This design was run with a modified .lib file in place of the original IHP SG13G2 PDK's. Gate delays, capacitances and power were changed (see the excerpt below), so these are not the results of the original IHP SG13G2. The PDK's .lef, .gds and wire RC files are unchanged.

**src/rtl/pc_check_queue.sv**
```systemverilog
// pc_check_queue: compares DUT-attempted PCs against a FIFO of expected records from a reference model.
// Optional trace output is compiled in when PC_CHECK_TRACE_EN is defined.
module pc_check_queue #(
  parameter int XLEN = 64,
  parameter int ILEN = 32,
  parameter int DEPTH = 8,
  parameter logic [XLEN-1:0] START_PC = 'h1000,
  parameter int MAX_MISS = 4
) (
  input  logic            clk,
  input  logic            rst,
  input  logic            ref_valid,
  input  logic [XLEN-1:0] ref_pc,
  input  logic [ILEN-1:0] ref_inst,
  output logic            ref_ready,
  input  logic            try_valid,
  input  logic [XLEN-1:0] pc_try,
  output logic            try_ready,
  output logic [XLEN-1:0] pc_factual,
  output logic [ILEN-1:0] inst,
  output logic            ok,
  output logic            miss,
  output logic            fatal,
  output logic [15:0]     miss_cnt
);
  localparam int AW = $clog2(DEPTH);
  localparam int CW = $clog2(MAX_MISS + 1);
  typedef enum logic [1:0] {IDLE, RUN, FATAL} state_t;
  state_t state, state_n;
  logic [XLEN-1:0] pc_mem [DEPTH];
  logic [ILEN-1:0] inst_mem [DEPTH];
  logic [AW-1:0] wptr, rptr;
  logic [AW:0] count;
  logic [CW-1:0] consec, consec_inc;
  logic push, store, try_acc, hit, pop;
  assign ref_ready = state != FATAL && count < (AW+1)'(DEPTH);
  assign try_ready = state == RUN && count != '0;
  assign fatal = state == FATAL;
  assign push = ref_valid && ref_ready;
  assign store = push && (state != IDLE || ref_pc == START_PC);
  assign try_acc = try_valid && try_ready;
  assign hit = pc_try == pc_mem[rptr];
  assign pop = try_acc && hit;
  assign consec_inc = consec + 1'b1;
  // Next state: first push decides RUN vs FATAL; MAX_MISS consecutive misses are fatal.
  always_comb begin
    state_n = state;
    state_n = (state == IDLE && push) ? (ref_pc == START_PC ? RUN : FATAL)
            : (try_acc && !hit && consec_inc == CW'(MAX_MISS)) ? FATAL : state;
  end
  // Control state: FSM, FIFO pointers/count and consecutive-miss counter.
  always_ff @(posedge clk) begin
    if (rst) begin
      state <= IDLE;
      wptr <= '0;
      rptr <= '0;
      count <= '0;
      consec <= '0;
    end else begin
      state <= state_n;
      wptr <= wptr + AW'(store);
      rptr <= rptr + AW'(pop);
      count <= count + {AW'(0), store} - {AW'(0), pop};
      consec <= pop ? '0 : (try_acc ? consec_inc : consec);
    end
  end
  // Record storage; contents need no reset because the count gates every read.
  always_ff @(posedge clk) begin
    if (store) begin
      pc_mem[wptr] <= ref_pc;
      inst_mem[wptr] <= ref_inst;
    end
  end
  // Registered result of each accepted try; holds otherwise.
  always_ff @(posedge clk) begin
    if (rst) begin
      pc_factual <= '0;
      inst <= '0;
      ok <= 1'b0;
      miss <= 1'b0;
      miss_cnt <= '0;
    end else if (try_acc) begin
      pc_factual <= pc_mem[rptr];
      inst <= inst_mem[rptr];
      ok <= hit;
      miss <= !hit;
      miss_cnt <= (!hit && miss_cnt != 16'hFFFF) ? miss_cnt + 16'd1 : miss_cnt;
    end
  end
`ifdef PC_CHECK_TRACE_EN
  // Trace each result as it is registered.
  always_ff @(posedge clk) begin
    if (!rst && try_acc)
      if (hit) $display("%x ok %x %x", pc_try, pc_mem[rptr], inst_mem[rptr]);
      else $display("%x miss %x", pc_try, pc_mem[rptr]);
  end
`endif
endmodule

```
**config.mk**
```make
export PLATFORM = ihp-sg13g2
export DESIGN_NAME = pc_check_queue
export DESIGN_NICKNAME = d
export VERILOG_FILES = /design/src/rtl/pc_check_queue.sv
export SDC_FILE = /design/constraint.sdc
export NUM_CORES = 1
export LEC_CHECK = 0
export ABC_CLOCK_PERIOD_IN_PS = 2300
export BUFFER_PORTS_ARGS = -buffer_cell sg13g2_buf_2
export CELL_PAD_IN_SITES_DETAIL_PLACEMENT = 2
export CELL_PAD_IN_SITES_GLOBAL_PLACEMENT = 2
export CORE_AREA = 20 20 439 442
export DETAILED_ROUTE_END_ITERATION = 8
export DIE_AREA = 0 0 459 462
export LIB_FILES = /design/modified/sg13g2_stdcell_typ_1p20V_25C.lib
export PLACE_DENSITY_LB_ADDON = 0.08
export SETUP_SLACK_MARGIN = 0.4
export SYNTH_ARGS = -nofsm -noshare
export SYNTH_HDL_FRONTEND = slang
export SYNTH_SLANG_ARGS = --single-unit
```
**constraint.sdc**
```tcl
create_clock -name clk -period 2.3 [get_ports clk]
set_clock_uncertainty 0.05 [all_clocks]
set_input_delay 0.345 -clock clk [delete_from_list [all_inputs] [get_ports clk]]
set_output_delay 0.345 -clock clk [all_outputs]
set_load 0.05 [all_outputs]
```
**ihp-sg13g2_excerpts/config.mk**
```make
# From ihp-sg13g2/config.mk (excerpt)
# A value set with ?= is a default, which the design's own settings replace.
export DONT_USE_CELLS += \
sg13g2_lgcp_1 \
sg13g2_sighold \
sg13g2_slgcp_1 \
sg13g2_dfrbp_2
export MIN_ROUTING_LAYER    ?= Metal2
export MAX_ROUTING_LAYER    ?= Metal5
```
**ihp-sg13g2_excerpts/tech.lef**
```lef
# From ihp-sg13g2/lef/sg13g2_tech.lef (excerpt)
LAYER Metal2
  TYPE ROUTING ;
  DIRECTION VERTICAL ;
  PITCH 0.48 ;
  WIDTH 0.20 ;
END Metal2
LAYER Metal3
  TYPE ROUTING ;
  DIRECTION HORIZONTAL ;
  PITCH 0.42 ;
  WIDTH 0.20 ;
END Metal3
LAYER Metal4
  TYPE ROUTING ;
  DIRECTION VERTICAL ;
  PITCH 0.48 ;
  WIDTH 0.20 ;
END Metal4
LAYER Metal5
  TYPE ROUTING ;
  DIRECTION HORIZONTAL ;
  PITCH 0.42 ;
  WIDTH 0.20 ;
END Metal5
# From ihp-sg13g2/lef/sg13g2_stdcell.lef (excerpt)
SITE CoreSite
  CLASS CORE ;
  SIZE 0.48 BY 3.78 ;
END CoreSite
```
**ihp-sg13g2_excerpts/setRC.tcl**
```tcl
# From ihp-sg13g2/setRC.tcl (excerpt)
# Resistance in kohm and capacitance in pF, per um of wire. Final timing uses extracted values instead.
set_layer_rc -layer Metal2 -resistance 2.53519E-03 -capacitance 1.69121E-04
set_layer_rc -layer Metal3 -resistance 1.54329E-03 -capacitance 1.82832E-04
set_layer_rc -layer Metal4 -resistance 6.31424E-04 -capacitance 1.66454E-04
set_layer_rc -layer Metal5 -resistance 6.84051E-04 -capacitance 8.57431E-05
set_wire_rc -signal -resistance 2.07259E-03 -capacitance 1.73072E-04
set_wire_rc -clock -resistance 2.48603E-03 -capacitance 1.44812E-04
```
**ihp-sg13g2_excerpts/modified/cells.lib**
```liberty
/* modified .lib: these are not the original PDK's values */
/* An excerpt, not the whole library; the values are the modified ones that the flow read. It holds,
   for a selection of cell families, the type with the most total area after synthesis of the first
   run. Some cells of the worst setup path after synthesis of the first run are included. Some of
   that path's arcs have their delay table, with only the index points near the path's slews and
   loads. Where several tables fit an arc's edges, the slowest sets its delay; tables that set no
   delay on this path are left out. The other tables are samples, cut to their first index points.
   Everything else is left out. */
/* /design/modified/sg13g2_stdcell_typ_1p20V_25C.lib (modified) */
library (sg13g2_stdcell_typ_1p20V_25C) {
  delay_model : table_lookup;
  capacitive_load_unit (1,pf);
  leakage_power_unit : "1pW";
  time_unit : "1ns";
  voltage_unit : "1V";
  nom_voltage : 1.2;
  power_lut_template (POWER_7x7ds1) {
    variable_1 : input_transition_time;
    variable_2 : total_output_net_capacitance;
  }
  lu_table_template (TIMING_DELAY_7x7ds1) {
    variable_1 : input_net_transition;
    variable_2 : total_output_net_capacitance;
  }
  power_lut_template (passive_POWER_7x1ds1) {
    variable_1 : input_transition_time;
  }
  cell (sg13g2_a21oi_1) {
    area : 9.072;
    cell_leakage_power : 84.713;
    pin (Y) {
      direction : "output";
      function : "!((A1*A2)+B1)";
      max_capacitance : 0.3;
    }
    pin (A1) {
      direction : "input";
      capacitance : 0.00265225;
      rise_capacitance : 0.00262761;
      fall_capacitance : 0.00267689;
    }
    pin (A2) {
      direction : "input";
      capacitance : 0.00268355;
      rise_capacitance : 0.00272432;
      fall_capacitance : 0.00264278;
    }
    pin (B1) {
      direction : "input";
      capacitance : 0.0025329;
      rise_capacitance : 0.00259494;
      fall_capacitance : 0.00247086;
    }
  }
  cell (sg13g2_a21oi_2) {
    area : 14.5152;
    pin (Y) {
      direction : "output";
      function : "!((A1*A2)+B1)";
      max_capacitance : 0.6;
      timing () {
        related_pin : "A2";
        timing_sense : negative_unate;
        timing_type : combinational;
        cell_rise (TIMING_DELAY_7x7ds1) {
          index_1 ("0.0186, 0.0966");
          index_2 ("0.001, 0.0468, 0.078");
          values ( \
            "0.0509954, 0.185723, 0.276053", \
            "0.0785486, 0.218856, 0.309313" \
          );
        }
      }
    }
    pin (A1) {
      direction : "input";
      capacitance : 0.00511548;
      rise_capacitance : 0.00506714;
      fall_capacitance : 0.0051638;
    }
    pin (A2) {
      direction : "input";
      capacitance : 0.00535065;
      rise_capacitance : 0.0054308;
      fall_capacitance : 0.0052705;
    }
    pin (B1) {
      direction : "input";
      capacitance : 0.0049633;
      rise_capacitance : 0.00508785;
      fall_capacitance : 0.00483873;
    }
  }
  cell (sg13g2_and2_1) {
    area : 9.072;
    cell_leakage_power : 158.251;
    pin (X) {
      direction : "output";
      function : "(A*B)";
      max_capacitance : 0.3;
      timing () {
        related_pin : "B";
        timing_sense : positive_unate;
        timing_type : combinational;
        cell_rise (TIMING_DELAY_7x7ds1) {
          index_1 ("0.0186, 0.0966");
          index_2 ("0.001, 0.0234");
          values ( \
            "0.0552742, 0.108971", \
            "0.07939, 0.133703" \
          );
        }
      }
    }
    pin (A) {
      direction : "input";
      capacitance : 0.0020849;
      rise_capacitance : 0.00208638;
      fall_capacitance : 0.00208341;
    }
    pin (B) {
      direction : "input";
      capacitance : 0.00207962;
      rise_capacitance : 0.00212339;
      fall_capacitance : 0.00203585;
    }
  }
  cell (sg13g2_buf_8) {
    area : 23.5872;
    cell_leakage_power : 568.006;
    pin (X) {
      direction : "output";
      function : "A";
      max_capacitance : 2.4;
      timing () {
        related_pin : "A";
        timing_sense : positive_unate;
        timing_type : combinational;
        cell_fall (TIMING_DELAY_7x7ds1) {
          index_1 ("0.0186, 0.0966");
          index_2 ("0.001, 0.1872");
          values ( \
            "0.0718665, 0.146586", \
            "0.114226, 0.190324" \
          );
        }
      }
      internal_power () {
        related_pin : "A";
        rise_power (POWER_7x7ds1) {
          index_1 ("0.0186, 0.0966");
          index_2 ("0.001, 0.1872, 0.312");
          values ( \
            "0.0479778, 0.053465, 0.0537425", \
            "0.0470327, 0.0508296, 0.0521425" \
          );
        }
      }
    }
    pin (A) {
      direction : "input";
      capacitance : 0.00693828;
      rise_capacitance : 0.00705417;
      fall_capacitance : 0.0068224;
    }
  }
  cell (sg13g2_dfrbpq_1) {
    area : 48.9888;
    cell_leakage_power : 479.885;
    pin (Q) {
      direction : "output";
      function : "IQ";
      max_capacitance : 0.3;
      timing () {
        related_pin : "CLK";
        timing_sense : non_unate;
        timing_type : rising_edge;
        cell_rise (TIMING_DELAY_7x7ds1) {
          index_1 ("0.0186, 0.0966, 0.174");
          index_2 ("0.001, 0.0234, 0.039");
          values ( \
            "0.112545, 0.15952, 0.190708", \
            "0.139596, 0.186985, 0.218256", \
            "0.158077, 0.20538, 0.236643" \
          );
        }
      }
    }
    pin (CLK) {
      direction : "input";
      capacitance : 0.00243732;
      rise_capacitance : 0.00261303;
      fall_capacitance : 0.00223232;
      internal_power () {
        rise_power (passive_POWER_7x1ds1) {
          index_1 ("0.0186, 0.0966");
          values ( \
            "0.0141399, 0.0136454" \
          );
        }
      }
    }
    pin (D) {
      direction : "input";
      capacitance : 0.00124927;
      rise_capacitance : 0.00124039;
      fall_capacitance : 0.00125815;
    }
    pin (RESET_B) {
      direction : "input";
      capacitance : 0.00447626;
      rise_capacitance : 0.004485;
      fall_capacitance : 0.00446897;
    }
    ff (IQ,IQN) {
      clear : "RESET_B'";
      clocked_on : "CLK";
      next_state : "D";
    }
  }
  cell (sg13g2_inv_1) {
    area : 5.4432;
    cell_leakage_power : 56.7029;
    pin (Y) {
      direction : "output";
      function : "!(A)";
      max_capacitance : 0.3;
      timing () {
        related_pin : "A";
        timing_sense : negative_unate;
        timing_type : combinational;
        cell_rise (TIMING_DELAY_7x7ds1) {
          index_1 ("0.0186, 0.0966, 0.174");
          index_2 ("0.001, 0.0234");
          values ( \
            "0.0148066, 0.0611258", \
            "0.02868, 0.0917129", \
            "0.0356107, 0.115942" \
          );
        }
      }
    }
    pin (A) {
      direction : "input";
      capacitance : 0.00272408;
      rise_capacitance : 0.00277324;
      fall_capacitance : 0.00267492;
    }
  }
  cell (sg13g2_mux2_1) {
    area : 18.144;
    cell_leakage_power : 194.608;
    pin (X) {
      direction : "output";
      function : "(!S*A0)+(S*A1)";
      max_capacitance : 0.3;
      timing () {
        related_pin : "S";
        timing_sense : negative_unate;
        timing_type : combinational;
        when : "(A0 * !A1)";
        cell_rise (TIMING_DELAY_7x7ds1) {
          index_1 ("0.0186, 0.0966");
          index_2 ("0.001, 0.0234");
          values ( \
            "0.0889827, 0.142299", \
            "0.114625, 0.168021" \
          );
        }
      }
      internal_power () {
        related_pin : "S";
        rise_power (POWER_7x7ds1) {
          index_1 ("0.0186, 0.0966, 0.174");
          index_2 ("0.001, 0.0234, 0.039");
          values ( \
            "0.0114367, 0.0119163, 0.0119509", \
            "0.0113216, 0.0117769, 0.0118505", \
            "0.0112823, 0.0116484, 0.011726" \
          );
        }
      }
    }
    pin (A0) {
      direction : "input";
      capacitance : 0.00278055;
      rise_capacitance : 0.00282301;
      fall_capacitance : 0.00273808;
    }
    pin (A1) {
      direction : "input";
      capacitance : 0.00288461;
      rise_capacitance : 0.0029269;
      fall_capacitance : 0.00284232;
    }
    pin (S) {
      direction : "input";
      capacitance : 0.00505031;
      rise_capacitance : 0.00509659;
      fall_capacitance : 0.00500403;
    }
  }
  cell (sg13g2_nand2_1) {
    area : 7.2576;
    cell_leakage_power : 60.9342;
    pin (Y) {
      direction : "output";
      function : "!(A*B)";
      max_capacitance : 0.3;
    }
    pin (A) {
      direction : "input";
      capacitance : 0.00222217;
      rise_capacitance : 0.00225428;
      fall_capacitance : 0.00219005;
    }
    pin (B) {
      direction : "input";
      capacitance : 0.00229315;
      rise_capacitance : 0.00238394;
      fall_capacitance : 0.00220235;
    }
  }
  cell (sg13g2_nand4_1) {
    area : 10.8864;
    pin (Y) {
      direction : "output";
      function : "!(A*B*C*D)";
      max_capacitance : 0.3;
      timing () {
        related_pin : "D";
        timing_sense : negative_unate;
        timing_type : combinational;
        cell_fall (TIMING_DELAY_7x7ds1) {
          index_1 ("0.0186, 0.0966, 0.174");
          index_2 ("0.001, 0.0234");
          values ( \
            "0.0597285, 0.187841", \
            "0.0783317, 0.208789", \
            "0.09108, 0.225674" \
          );
        }
      }
    }
    pin (A) {
      direction : "input";
      capacitance : 0.00221069;
      rise_capacitance : 0.0022349;
      fall_capacitance : 0.00218648;
    }
    pin (B) {
      direction : "input";
      capacitance : 0.00231796;
      rise_capacitance : 0.00239237;
      fall_capacitance : 0.00224354;
    }
    pin (C) {
      direction : "input";
      capacitance : 0.00233238;
      rise_capacitance : 0.00241658;
      fall_capacitance : 0.00224818;
    }
    pin (D) {
      direction : "input";
      capacitance : 0.00230949;
      rise_capacitance : 0.00240338;
      fall_capacitance : 0.00221561;
    }
  }
  cell (sg13g2_nor2_1) {
    area : 7.2576;
    cell_leakage_power : 52.2418;
    pin (Y) {
      direction : "output";
      function : "!(A+B)";
      max_capacitance : 0.3;
    }
    pin (A) {
      direction : "input";
      capacitance : 0.00212848;
      rise_capacitance : 0.00210853;
      fall_capacitance : 0.00214843;
    }
    pin (B) {
      direction : "input";
      capacitance : 0.00204334;
      rise_capacitance : 0.00209494;
      fall_capacitance : 0.00199174;
    }
  }
  cell (sg13g2_nor4_2) {
    area : 21.7728;
    pin (Y) {
      direction : "output";
      function : "!(A+B+C+D)";
      max_capacitance : 0.6;
      timing () {
        related_pin : "B";
        timing_sense : negative_unate;
        timing_type : combinational;
        cell_rise (TIMING_DELAY_7x7ds1) {
          index_1 ("0.0186, 0.0966");
          index_2 ("0.001, 0.0468");
          values ( \
            "0.120234, 0.430766", \
            "0.148902, 0.460936" \
          );
        }
      }
    }
    pin (A) {
      direction : "input";
      capacitance : 0.00403122;
      rise_capacitance : 0.00398464;
      fall_capacitance : 0.00407778;
    }
    pin (B) {
      direction : "input";
      capacitance : 0.00400201;
      rise_capacitance : 0.00398987;
      fall_capacitance : 0.00401415;
    }
    pin (C) {
      direction : "input";
      capacitance : 0.00397044;
      rise_capacitance : 0.0039901;
      fall_capacitance : 0.00395078;
    }
    pin (D) {
      direction : "input";
      capacitance : 0.00387378;
      rise_capacitance : 0.00400308;
      fall_capacitance : 0.00374448;
    }
  }
  cell (sg13g2_o21ai_1) {
    area : 9.072;
    cell_leakage_power : 91.1808;
    pin (Y) {
      direction : "output";
      function : "!((A1+A2)*B1)";
      max_capacitance : 0.3;
      timing () {
        related_pin : "A1";
        timing_sense : negative_unate;
        timing_type : combinational;
        cell_rise (TIMING_DELAY_7x7ds1) {
          index_1 ("0.0186, 0.0966, 0.174");
          index_2 ("0.001, 0.0234, 0.039");
          values ( \
            "0.0568153, 0.190083, 0.281336", \
            "0.0810461, 0.217627, 0.309121", \
            "0.0968014, 0.2412, 0.333029" \
          );
        }
      }
    }
    pin (A1) {
      direction : "input";
      capacitance : 0.00266352;
      rise_capacitance : 0.0027367;
      fall_capacitance : 0.00259035;
    }
    pin (A2) {
      direction : "input";
      capacitance : 0.00263907;
      rise_capacitance : 0.00278676;
      fall_capacitance : 0.00249139;
    }
    pin (B1) {
      direction : "input";
      capacitance : 0.00253561;
      rise_capacitance : 0.0026067;
      fall_capacitance : 0.00246452;
    }
  }
  cell (sg13g2_or2_1) {
    area : 9.072;
    cell_leakage_power : 128.682;
    pin (X) {
      direction : "output";
      function : "(A+B)";
      max_capacitance : 0.3;
      timing () {
        related_pin : "B";
        timing_sense : positive_unate;
        timing_type : combinational;
        cell_fall (TIMING_DELAY_7x7ds1) {
          index_1 ("0.0186, 0.0966");
          index_2 ("0.001, 0.0234");
          values ( \
            "0.0567708, 0.0995247", \
            "0.0778648, 0.12119" \
          );
        }
      }
    }
    pin (A) {
      direction : "input";
      capacitance : 0.00187625;
      rise_capacitance : 0.00186907;
      fall_capacitance : 0.00188342;
    }
    pin (B) {
      direction : "input";
      capacitance : 0.00174581;
      rise_capacitance : 0.00178521;
      fall_capacitance : 0.00170641;
    }
  }
  cell (sg13g2_tiehi) {
    area : 7.2576;
    cell_leakage_power : 62.1307;
    pin (L_HI) {
      direction : "output";
      function : "1";
    }
  }
  cell (sg13g2_xnor2_1) {
    area : 14.5152;
    cell_leakage_power : 179.186;
    pin (Y) {
      direction : "output";
      function : "!(A^B)";
      max_capacitance : 0.3;
      timing () {
        related_pin : "A";
        timing_sense : non_unate;
        timing_type : combinational;
        cell_rise (TIMING_DELAY_7x7ds1) {
          index_1 ("0.0186, 0.0966, 0.174");
          index_2 ("0.001, 0.0234, 0.039");
          values ( \
            "0.0380773, 0.13049, 0.193443", \
            "0.0573565, 0.153008, 0.216215", \
            "0.069333, 0.172457, 0.23621" \
          );
        }
      }
    }
    pin (A) {
      direction : "input";
      capacitance : 0.00432878;
      rise_capacitance : 0.00435433;
      fall_capacitance : 0.00430322;
    }
    pin (B) {
      direction : "input";
      capacitance : 0.003918;
      rise_capacitance : 0.0039344;
      fall_capacitance : 0.0039016;
    }
  }
}
```
# results with the modified .lib
# After elaboration in Yosys (flattened, before gate mapping)
# Memory sizes are Yosys's and may differ from the RTL's. A register that Yosys moved wholly into a read port is not among the register bits.
# Cells that the tools add are included.
# word_totals
inputBits,164
output_inout_bits,117
mem_count,2
word_cells,49
mem_bits_rw,768
reg_bits,97
# classes
n_lt_le_gt_ge,1
n_reduce_logical,18
mux,6
n_addsub,6
eq_ne,7
# memory_table
name,words,width,read_ports,rd_clocked_by_memory_dff,write_ports,line_no,rtl
pc_mem,8,64,1,1,1,30,logic [XLEN-1:0] pc_mem [DEPTH];
inst_mem,8,32,1,1,1,31,logic [ILEN-1:0] inst_mem [DEPTH];
# op_table
cell,count
64-bit by 13-bit equality test with 1-bit output (second input constant),1
64-bit equality test,1
16-bit by 1-bit adder with 16-bit output (second input constant),1
16-bit inequality test (second input constant),1
1-bit logical AND,10
3-bit by 1-bit adder with 3-bit output,2
2-bit 2-to-1 mux,3
4-bit by 1-bit adder with 4-bit output,1
4-bit < comparator (second input constant),1
2-bit nonzero test,2
4-bit nonzero test,1
4-bit by 1-bit subtractor with 4-bit output,1
3-bit by 1-bit adder with 3-bit output (second input constant),1
3-bit equality test (second input constant),1
3-bit 2-to-1 mux,1
2-bit by 1-bit equality test with 1-bit output (second input constant),1
2-bit equality test (second input constant),1
2-bit logical NOT,1
1-bit 2-to-1 mux,2
2-bit inequality test (second input constant),1
2-bit AND reduction,1
2-bit OR reduction,1
1-bit logical NOT,1
1-bit logical OR,1

# Longest topological paths before layout
# Gate-level depths: netlist of the first run.
# logic_depth
depth_word,7
ltp_mapped,16
ltp_nobuf,10

# Worst setup path before layout of the first run
# OpenSTA, ideal clock, no wires.
# synth_path
path_kind,input -> register
from,input port ref_pc[8]
to,memory inst_mem[3][10]
path_buffers,6
setup_ns,0.083
arrival_ns,1.732
path_slack_ns,0.435
cell_stages,15
required_ns,2.167
path_cell_list,buf_8 -> nor4_2 -> nand4_1 -> nor4_2 -> nand4_1 -> a21oi_2 -> buf_8 -> and2_1 -> buf_8 -> nand2_2 -> or2_1 -> buf_8 -> buf_16 -> buf_16 -> mux2_1
# synth_between
elab_chain_cells,5
# synth_rtl
item,line_no,rtl
from (decl),13,"input logic [XLEN-1:0] ref_pc,"
64-bit by 13-bit equality test with 1-bit output,40,assign store = push && (state != IDLE || ref_pc == START_PC);
1-bit logical OR,40,
1-bit logical AND,40,
1-bit 2-to-1 mux,69,if (store) begin
1-bit 2-to-1 mux (not written as such),71,inst_mem[wptr] <= ref_inst;
to (decl),31,
# No other way between the ends.

# Worst setup path after layout of the first run
# layout_path
from,input port ref_pc[0]
to,memory pc_mem[5][59]
# layout_between
elab_chain_cells,5
# layout_rtl
item,line_no,rtl
64-bit by 13-bit equality test with 1-bit output,40,
1-bit logical OR,40,
1-bit logical AND,40,
1-bit 2-to-1 mux,69,
1-bit 2-to-1 mux (not written as such),70,pc_mem[wptr] <= ref_pc;
to (decl),30,
# No other way between the ends.

# The excerpt's cells in the synthesized netlist of the first run
# synth_cell_usage
cell,count,total_area_um2
dfrbpq_1,897,43943.0
mux2_1,943,17109.8
buf_8,81,1910.6
nor2_1,216,1567.6
xnor2_1,51,740.3
nand2_1,70,508.0
nor4_2,17,370.1
a21oi_1,37,335.7
nand4_1,19,206.8
o21ai_1,7,63.5
or2_1,6,54.4
and2_1,5,45.4
inv_1,7,38.1
a21oi_2,1,14.5
tiehi,1,7.3
other types (23),571,11343.6
total,2929,78258.7

# Slew, load and delay along the worst setup path after synthesis of the first run
# OpenSTA, ideal clock, no wires.
# synth_launch
path_kind,input -> register
input_arrival_ns,0.3450
# synth_arcs
cell,pins,edge_in_out,input_transition_ns,load_cap_pF,arc_delay_ns
buf_8,A->X,fall->fall,0.0000,0.0264,0.0719
nor4_2,A->Y,fall->rise,0.0283,0.0024,0.1388
nand4_1,D->Y,rise->fall,0.0953,0.0040,0.0956
nor4_2,B->Y,fall->rise,0.0644,0.0024,0.1466
nand4_1,D->Y,rise->fall,0.0989,0.0070,0.1138
a21oi_2,A2->Y,fall->rise,0.0910,0.0070,0.0951
buf_8,A->X,rise->rise,0.0608,0.0252,0.0978
and2_1,B->X,rise->rise,0.0318,0.0070,0.0739
buf_8,A->X,rise->rise,0.0339,0.0109,0.0766
nand2_2,B->Y,rise->fall,0.0226,0.0039,0.0296
or2_1,B->X,fall->fall,0.0216,0.0068,0.0687
buf_8,A->X,fall->fall,0.0261,0.0506,0.0959
buf_16,A->X,fall->fall,0.0393,0.0758,0.0984
buf_16,A->X,fall->fall,0.0349,0.0500,0.0908
mux2_1,S->X,fall->rise,0.0294,0.0012,0.0931
# synth_path_end
arrival_ns,1.7316
required_ns,2.1668
path_slack_ns,0.4352

# results with the modified .lib
==> results by group, run 1 <==
Finish
  • Layout Utilization: 58.5%
  • Area Growth Syn to Fin: 30.1%
  • Fillers: 9068
  • Non-Filler Instances: 4628
  • Share of post-route cells with drive strength above 1: 18.9%
  • Ant. Diodes: 0
  • Nets: 4777

Route
  • Initial DRC Count: 1270
  • Via density: 5.98
  • Via count: 27700
  • Pre-antenna DRT Iters: 4
  • Residual DRC: 0
  • Final ANT Viol Nets: 0
  • Routed wire length: 194 mm
  • Post-DR wirelength/cell: 42.0 µm

Floorplan
  • Initial Util: 45.0%
  • Rows: 110
  • Io pins: 281
  • Chip width: 459 µm
  • Core area: 174000 µm²
  • Vert. Die Dim: 462 µm
  • DIE AREA: 212000 µm²
  • Taps Inserted: 0

Clocking
  • Clock slew at reported path FFs: 0.03 ns
  • H-tree levels: 5
  • Worst-skew pair later-pin latency: 0.46 ns
  • Maximum clock path buffer count: 4
  • Num CTS Buffers: 162
  • CTS tree: done
  • Root Buffer: buf_16
  • TritonCTS Sinks: 897

Logic synthesis
  • Gate Count Post-Synth: 2929
  • Mapped Area: 78300 µm²
  • #FFs+latches synth: 897
  • Commonest cells post-synth: 943 x mux2_1, 897 x dfrbpq_1, 216 x nor2_1
  • Dominant cell type by area after synthesis: dfrbpq_1
  • YS warnings: 1
  • Ys flop type: dfrbpq_1
  • Mapped Avg Cell Area: 26.7 µm²
  • Most numerous cell in the Yosys netlist: mux2_1
  • Post-synth top area share: 56.2%
  • Synth area leaders: dfrbpq_1 56%, mux2_1 22%, mux4_1 7.7%, buf_8 2.4%, nor2_1 2.0%
  • Distinct cells, synth: 38
  • Register area share after synthesis: 56.2%

Critical path
  • Nature of the critical path endpoint: flip-flop
  • Crit path DAT: 2.93 ns
  • Worst reg-to-reg setup slack: -0.19 ns
  • Critical path class: input pin to flip-flop
  • Data required time of the critical path: 2.60 ns
  • Maximum fanout along the worst path: 6
  • Critical R2R Capture: pc_mem[5][59]
  • Startpoint class of the critical path: input pin
  • Worst Reg2Reg Path Length in Cells: 17
  • Reg-to-reg startpoint: state[1]

Timing
  • Final WS setup: -0.320 ns
  • Final Cycle Share: 114%
  • Unrepaired setup endpoints after global routing: true
  • Pins Over Slew Limit: 0
  • Rel. slew slack: 77.7%
  • Final Critical Period: 2.62 ns
  • Max-fanout violation count: 1
  • Maximum clock frequency: 0.382 GHz
  • Final hold viol count: 0
  • Final setup fails: 772
  • Worst-Margin Slew: 0.558 ns

Placement
  • Post-DP HPWL: 142 mm
  • Dpl ws: -1.17 ns
  • Buffers added on ports: 280
  • Placed Instances: 4337
  • GPL Wtd Cong: 0.502

Global route
  • Largest net degree at the start of global routing: 17
  • Gr usage total: 11.3%
  • Initial antenna violation count: 0
  • GRT overflow: 0
  • First-pass GRT wire length: 273 mm
  • Vias in the first global route: 31300

Power and ir drop
  • Static leakage: 5400 nW
  • Tot Pwr: 0.0486 W
  • VDD IR-drop max: 8.44 mV
  • PD cells: 477 nW/µm²

Hold path
  • Worst Hold Depth: 2
  • Type of the tightest min-delay check: input pin to flip-flop
  • Worst Hold End: inst_mem[2][20]
  • Hold Crit Start: ref_inst[20]

Job
  • Max-cap violations: 0

Status
  • Status: finished, violations left
  • Failing checks: max-fanout violations, negative setup slack
==> metrics by stage <==
step | hold slack [ns] | area, µm² | setup TNS [ns]
2_1_floorplan | 0.134 | 84800 | 0
5_1_grt | -0.0128 | 102000 | -171.98
4_1_cts | 0.00000661 | 99900 | -1.86
3_5_place_dp | 0.146 | 86300 | -704.74
6_report | 0.0837 | 102000 | -132.03
3_3_place_gp | 0.145 | 86300 | -662.87
==> sequential cells by signal, summed over array words and instances (netlist names) <==
register,flops
ok,1
miss,1
inst,32
inst_mem,256
pc_mem,512
consec,3
pc_factual,64
miss_cnt,16
rptr,3
state,2
count,4
wptr,3
==> cell families (layout without fill, tap and decap cells) <==
logic type	Yosys count	after routing	share of synthesized area (%)
xor+xnor	76	76	1.41
flops	897	897	56.2
compound gates	47	47	0.559
other cells	1	897	0.00927
mux	1101	1101	29.6
buf+inv	325	1128	6.92
simple gates	482	482	5.40
==> critical path: stages <==
cell     delay (ns)
buf_16         0.07
nor4_2         0.45
nand4_1        0.40
nor4_2         0.22
nand4_1        0.14
buf_8          0.13
a21oi_2        0.11
buf_1          0.11
nand2_2        0.05
buf_1          0.08
buf_1          0.10
nor2_2         0.09
buf_2          0.12
buf_8          0.10
buf_16         0.09
buf_16         0.09
buf_16         0.09
mux2_1         0.12
==> area by class of cell <==
type	count	area, µm²	share of cell area (%)
sequential	897	43900	43.2
clock buffer	178	8070	7.93
timing repair buffer	941	14100	13.9
multi-input combinational	1706	29100	28.6
clock inverter	1	5.44	0.00535
inverter	8	50.8	0.0499
tie	897	6510	6.40
==> placed cells by master, fill, tap and decap left out, types with 9 or more instances in the layout <==
cell type / n
nor2_2: 13
nor2b_1: 9
buf_16: 309
nor2_1: 206
buf_8: 74
buf_4: 33
dfrbpq_1: 895
nand4_1: 19
a21oi_1: 32
buf_2: 395
tiehi: 897
mux2_1: 943
xor2_1: 25
nor3_1: 74
nor4_1: 15
nand3_1: 12
nor4_2: 26
dlygate4sd3_1: 14
xnor2_1: 51
nand2b_1: 9
buf_1: 294
nand2_1: 68
mux4_1: 158
==> metal layers <==
| metal | wire (µm) | vias to the layer above | track usage (%) |
|---|---|---|---|
| Metal1 | - | 13900 | - |
| Metal2 | 112000 | 13600 | 28.8 |
| Metal3 | 80200 | 248 | 17.4 |
| Metal4 | 2420 | 2 | 0.221 |
| Metal5 | 36 | - | 0 |
==> worst max-delay path by stage <==
stage                    start              end  slack, ns  cells past startpoint
finish               ref_pc[0]    pc_mem[5][59]      -0.32                     18
global route         ref_pc[0]    pc_mem[6][51]      -0.37                     16
floorplan            ref_pc[8]  inst_mem[3][10]       0.44                     15
CTS                    rptr[0]          rptr[2]      -0.12                     14
global placement    ref_pc[12]  inst_mem[1][14]      -1.08                     12
detailed placement  ref_pc[12]  inst_mem[1][13]      -1.17                     12
==> power breakdown <==
| part | switching (W) | internal, W |
|---|---|---|
| Combinational | 0.000789 | 0.000800 |
| Clock | 0.00473 | 0.0146 |
| Sequential | 0.000131 | 0.0275 |
==> what timing repair did <==
action,4_1_cts,5_1_grt
gates resized for setup,492,173
hold endpoints to repair,59,1
setup buffers,69,29
hold buffers,13,1
pin swaps,21,20
endpoints found under the setup margin,827,843
(Power assumes the default switching activity.)
==> run 2, diff against run 1 <==
--- a/config.mk
+++ b/config.mk
@@ -10,6 +10,7 @@
 export CELL_PAD_IN_SITES_DETAIL_PLACEMENT = 2
 export CELL_PAD_IN_SITES_GLOBAL_PLACEMENT = 2
 export CORE_AREA = 20 20 439 442
+export CTS_CLUSTER_SIZE = 5
 export DETAILED_ROUTE_END_ITERATION = 8
 export DIE_AREA = 0 0 459 462
 export LIB_FILES = /design/modified/sg13g2_stdcell_typ_1p20V_25C.lib
==> constraint.sdc (replaced) <==
create_clock -name clk -period 2.3 [get_ports clk]
set_clock_uncertainty 0.05 [all_clocks]
set_input_delay 0.115 -clock clk [delete_from_list [all_inputs] [get_ports clk]]
set_output_delay 0.115 -clock clk [all_outputs]
set_load 0.05 [all_outputs]
# results with the modified .lib
==> results by group, run 2 (same netlist as run 1, synthesis figures left out) <==
Critical path
  • Slowest-stage cell, CP: and4_2
  • CP cell instances: buf_2, buf_2, mux4_1, mux2_1, xor2_1, nor4_1, buf_2, nand4_1, nor4_2, and4_2, nor2_2, buf_8, a21o_1, a21oi_2
  • Crit path DAT: 2.91 ns
  • Critical path's largest stage delay: 0.29 ns
  • Maximum fanout along the worst path: 7
  • Reg-to-reg startpoint: rptr[1]
  • Startpoint class of the critical path: flip-flop
  • Crit path buffers/inverters: 4
  • CP dominant cell by count: buf_2
  • Largest delay share family, worst path: simple AND/OR/NAND/NOR gates
  • Critical path class: flip-flop to flip-flop
  • Crit path from: rptr[1]
  • Data required time of the critical path: 2.62 ns
  • Nature of the critical path endpoint: flip-flop

Finish
  • Most frequent cells in the layout: 942 x mux2_1, 897 x tiehi, 893 x dfrbpq_1, 451 x buf_16, 365 x buf_2
  • Nets: 4963
  • Fin area: 109000 µm²
  • Most common cell after layout, fill and taps aside: mux2_1
  • Fillers: 8442
  • Layout Utilization: 62.8%
  • Biggest regs: pc_mem x512, inst_mem x256, pc_factual x64
  • Area Growth Syn to Fin: 39.6%
  • Max reg flops: 512
  • Top reg by flops: pc_mem
  • Share of post-route cells with drive strength above 1: 20.4%

Route
  • Via count: 30100
  • Final ANT Viol Nets: 0
  • Routed wire length: 223 mm
  • Via density: 6.26
  • Residual DRC: 0
  • Pre-antenna DRT Iters: 4
  • Post-DR wirelength/cell: 46.3 µm
  • Initial DRC Count: 1674

Power and ir drop
  • Int Pwr: 0.0482 W
  • Comb pwr share: 3.2%
  • Tot Pwr: 0.0549 W
  • PD cells: 502 nW/µm²
  • Clock power frac: 46.3%
  • VDD IR-drop max: 11.9 mV
  • NetSw: 0.00666 W
  • Static leakage: 5110 nW
  • Register share of total power: 50.5%
  • Switching Share: 12.1%

Clocking
  • H-tree levels: 5
  • Maximum clock path buffer count: 4
  • Num CTS Buffers: 229
  • TritonCTS Sinks: 897
  • Root Buffer: buf_16
  • Worst-skew pair later-pin latency: 0.47 ns
  • CTS tree: done
  • Clock slew at reported path FFs: 0.03 ns

Timing
  • Final Cycle Share: 113%
  • Max-fanout violation count: 1
  • Pins Over Slew Limit: 0
  • Maximum clock frequency: 0.386 GHz
  • Final hold viol count: 0
  • Rel. slew slack: 79.9%
  • Final Critical Period: 2.59 ns
  • Worst-Margin Slew: 0.505 ns
  • Final WS setup: -0.292 ns
  • Unrepaired setup endpoints after global routing: true
  • Min Hold Slack: 0.0807 ns
  • Final setup fails: 409

Placement
  • Buffers added on ports: 280
  • Post-DP HPWL: 143 mm
  • GPL Wtd Cong: 0.500
  • Post-DP Area: 86300 µm²
  • Dpl ws: -0.594 ns

Status
  • Failing checks: max-fanout violations, negative setup slack
  • Status: finished, violations left

Hold path
  • Hold Crit Start: ref_pc[10]
  • Type of the tightest min-delay check: input pin to flip-flop

Floorplan
  • Initial Util: 45.0%
  • Vert. Die Dim: 462 µm
  • Chip width: 459 µm
  • Core area: 174000 µm²
  • Rows: 110
  • DIE AREA: 212000 µm²
  • Taps Inserted: 0
  • Io pins: 281

Global route
  • Gr usage total: 11.7%
  • GRT overflow: 0
  • Initial antenna violation count: 3
  • Vias in the first global route: 31900
  • Largest net degree at the start of global routing: 17
  • First-pass GRT wire length: 282 mm

Job
  • Max-cap violations: 0
run 2: changes by cell type in the layout (fill, tap and decap cells not counted), sizes merged:
cell | before | now
buf | 1105 | 1208
inv | 9 | 8
antennanp | 0 | 1
dlygate4sd3 | 14 | 94
run 2: power groups by stage:
| stage | clock, W | sequential, W | combinational, W |
|---|---|---|---|
| detailed placement | 0 | 0.0279 | 0.00148 |
| floorplan | 0 | 0.0278 | 0.00100 |
| finish | 0.0254 | 0.0277 | 0.00177 |
| CTS | 0.0252 | 0.0277 | 0.00163 |
| global placement | 0 | 0.0279 | 0.00145 |
| global route | 0.0261 | 0.0277 | 0.00190 |
run 2: timing repair:
action,in CTS,in global routing
endpoints found under the hold margin,717,1
hold buffers,93,1
gates cloned,0,0
endpoints found under the setup margin,814,845
setup buffers,48,90
resized for setup,432,458
pin swaps,19,31
run 2: cell type report:
cell class | instances | area (µm²) | share of cell area (%)
Sequential cell | 897 | 44000 | 40.2
Multi-Input combinational cell | 1706 | 29100 | 26.6
Timing Repair Buffer | 1060 | 18700 | 17.1
Clock buffer | 242 | 11000 | 10.0
Tie cell | 897 | 6510 | 5.96
Inverter | 8 | 50.8 | 0.0465
Antenna cell | 1 | 5.44 | 0.00498
run 2: worst paths after layout:
path / end / slack, ns / cells past startpoint
worst min register to register: pc_factual[19] / 0.17 / 2
worst max-delay path: state[0] / -0.29 / 14
worst min-delay path: pc_mem[2][10] / 0.08 / 3
worst max register to register: state[0] / -0.29 / 14
run 2: metal layers:
metal / vias up / GRT usage, % / wire length (µm)
Metal5: - / 0 / 36
Metal4: 4 / 0.180 / 4700
Metal3: 539 / 17.7 / 87100
Metal2: 15300 / 30.1 / 131000
Metal1: 14300 / - / -
run 2: worst register-to-register path, delay by kind of cell (launching register included):
family	cells	stage delay (ns)
and+or+nand+nor	5	1.03
buffers and inverters	4	0.69
muxes	2	0.27
DFF	1	0.19
AOI/OAI and AO/OA	2	0.19
xor gates and xnor gates	1	0.08
run 2: metrics by stage:
| stage | setup TNS [ns] | cells |
|---|---|---|
| 2_1_floorplan | 0 | 3825 |
| 3_3_place_gp | -228.01 | 4336 |
| 3_5_place_dp | -279.29 | 4336 |
| 4_1_cts | -5.63 | 4719 |
| 5_1_grt | -160.37 | 4810 |
| 6_report | -23.72 | 4811 |
==> run 3, diff against run 2 <==
--- a/config.mk
+++ b/config.mk
@@ -7,12 +7,11 @@
 export LEC_CHECK = 0
 export ABC_CLOCK_PERIOD_IN_PS = 2300
 export BUFFER_PORTS_ARGS = -buffer_cell sg13g2_buf_2
-export CELL_PAD_IN_SITES_DETAIL_PLACEMENT = 2
-export CELL_PAD_IN_SITES_GLOBAL_PLACEMENT = 2
 export CORE_AREA = 20 20 439 442
 export CTS_CLUSTER_SIZE = 5
 export DETAILED_ROUTE_END_ITERATION = 8
 export DIE_AREA = 0 0 459 462
+export HOLD_SLACK_MARGIN = 0.02
 export LIB_FILES = /design/modified/sg13g2_stdcell_typ_1p20V_25C.lib
 export PLACE_DENSITY_LB_ADDON = 0.08
 export SETUP_SLACK_MARGIN = 0.4
# results with the modified .lib
==> results by group, run 3 (same netlist as run 1, synthesis figures left out) <==
Timing
  • Final Critical Period: 2.34 ns
  • Unrepaired setup endpoints after global routing: true
  • Final hold viol count: 0
  • Worst-Margin Slew: 0.520 ns
  • Maximum clock frequency: 0.428 GHz
  • Final Cycle Share: 102%
  • Final WS setup: -0.0368 ns
  • Max-fanout violation count: 1
  • Final setup fails: 9
  • Min Hold Slack: 0.0811 ns
  • Rel. slew slack: 79.3%
  • Pins Over Slew Limit: 0

Critical path
  • Critical path class: flip-flop to flip-flop
  • Crit path DAT: 2.65 ns
  • Startpoint class of the critical path: flip-flop
  • Data required time of the critical path: 2.62 ns
  • Maximum fanout along the worst path: 8
  • Worst Reg2Reg Path Length in Cells: 15
  • Nature of the critical path endpoint: flip-flop

Route
  • Pre-antenna DRT Iters: 4
  • Routed wire length: 171 mm
  • Residual DRC: 0
  • Via count: 26700
  • Initial DRC Count: 1081
  • Via density: 5.56
  • Post-DR wirelength/cell: 35.5 µm
  • Final ANT Viol Nets: 0

Finish
  • Share of post-route cells with drive strength above 1: 19.7%
  • Non-Filler Instances: 4800
  • Top reg by flops: pc_mem
  • Most common cell after layout, fill and taps aside: mux2_1
  • Area Growth Syn to Fin: 37.5%
  • Layout Utilization: 61.8%
  • Ant. Diodes: 0
  • Most frequent cells in the layout: 940 x mux2_1, 897 x tiehi, 893 x dfrbpq_1, 411 x buf_16, 372 x buf_2
  • Max reg flops: 512
  • Nets: 4953
  • Biggest regs: pc_mem x512, inst_mem x256, pc_factual x64

Power and ir drop
  • Tot Pwr: 0.0544 W
  • VDD IR-drop max: 6.90 mV
  • NetSw: 0.00617 W
  • Switching Share: 11.4%
  • Register share of total power: 50.9%
  • PD cells: 505 nW/µm²
  • Static leakage: 5200 nW
  • Int Pwr: 0.0482 W
  • Comb pwr share: 3.0%
  • Clock power frac: 46.1%

Global route
  • Vias in the first global route: 29700
  • GRT overflow: 0
  • Initial antenna violation count: 0
  • First-pass GRT wire length: 244 mm
  • Gr usage total: 10.2%
  • Largest net degree at the start of global routing: 17

Hold path
  • Worst Hold Depth: 3
  • Type of the tightest min-delay check: input pin to flip-flop

Placement
  • Placed Instances: 4357
  • Buffers added on ports: 280
  • GPL Wtd Cong: 0.500
  • Post-DP HPWL: 128 mm

Floorplan
  • Core area: 174000 µm²
  • Taps Inserted: 0
  • Chip width: 459 µm
  • Vert. Die Dim: 462 µm
  • Io pins: 281
  • Rows: 110
  • Initial Util: 45.0%
  • DIE AREA: 212000 µm²

Status
  • Status: finished, violations left
  • Failing checks: max-fanout violations, negative setup slack

Clocking
  • Clock slew at reported path FFs: 0.02 ns
  • Maximum clock path buffer count: 4
  • CTS tree: done
  • Root Buffer: buf_16
  • TritonCTS Sinks: 897
  • Num CTS Buffers: 229
  • H-tree levels: 5
  • Worst-skew pair later-pin latency: 0.46 ns

Job
  • Max-cap violations: 0
==> run 3: cell types whose count changed in the layout (fill, tap and decap cells not counted), sizes merged <==
cell         change
buf             -14
dlygate4sd3      +4
antennanp        -1
==> run 3: per-layer routing <==
metal / track usage (%) / wire length, µm / vias up / share of wire (%)
Metal5: 0 / 0 / - / 0
Metal4: 0.0388 / 1290 / 0 / 0.75
Metal3: 17.1 / 77100 / 172 / 45
Metal2: 24.1 / 92100 / 12200 / 54
Metal1: - / - / 14300 / -
==> run 3: critical path: stages, from the launching register on <==
cell and delay, ns:
dfrbpq_2 0.17, buf_8 0.12, buf_4 0.15, buf_4 0.17, mux2_1 0.10, nor2_1 0.05
nor4_2 0.21, xnor2_1 0.09, nand4_1 0.21, nor4_2 0.23, and4_2 0.25, buf_1 0.13
buf_8 0.10, nor2b_1 0.07, o21ai_1 0.09, a21oi_1 0.07
==> run 3: path summary, 6_finish.rpt <==
kind,startpoint,to,slack [ns]
worst min-delay path,ref_pc[29],pc_mem[2][29],0.08
worst max register to register,rptr[1],consec[2],-0.04
worst min register to register,pc_mem[2][12],pc_mem[2][12],0.16
worst max-delay path,rptr[1],consec[2],-0.04
==> run 3: area by class of cell <==
type,instances,area [µm²]
Clock buffer,242,11000
Fill cell,7995,66400
Inverter,8,50.8
Multi-Input combinational cell,1706,29000
Sequential cell,897,44000
Tie cell,897,6510
Timing Repair Buffer,1050,17100
==> run 3: per-stage QoR <==
stage / setup TNS (ns) / cell area, µm² / setup slack (ns)
floorplan: 0 / 84800 / 0.500
global placement: -92.14 / 86400 / -0.468
detailed placement: -80.93 / 86400 / -0.466
CTS: -0.00244 / 103000 / -0.00244
global route: -3.62 / 108000 / -0.159
finish: -0.112 / 108000 / -0.0368
==> run 3: power by group through the flow <==
stage	sequential [W]	clock (W)	combinational (W)
after global routing	0.0277	0.0258	0.00181
final	0.0277	0.0251	0.00165
after floorplan	0.0278	0	0.00100
after global placement	0.0279	0	0.00149
after CTS	0.0277	0.0252	0.00164
after detailed placement	0.0279	0	0.00149
==> run 3: what timing repair did <==
action                                  4_1_cts  5_1_grt
endpoints found under the setup margin      805      824
resized for setup                           452      321
hold endpoints to repair                    757        8
hold buffers                                 97        2
pin swaps                                    36       11
setup buffers                                55       48
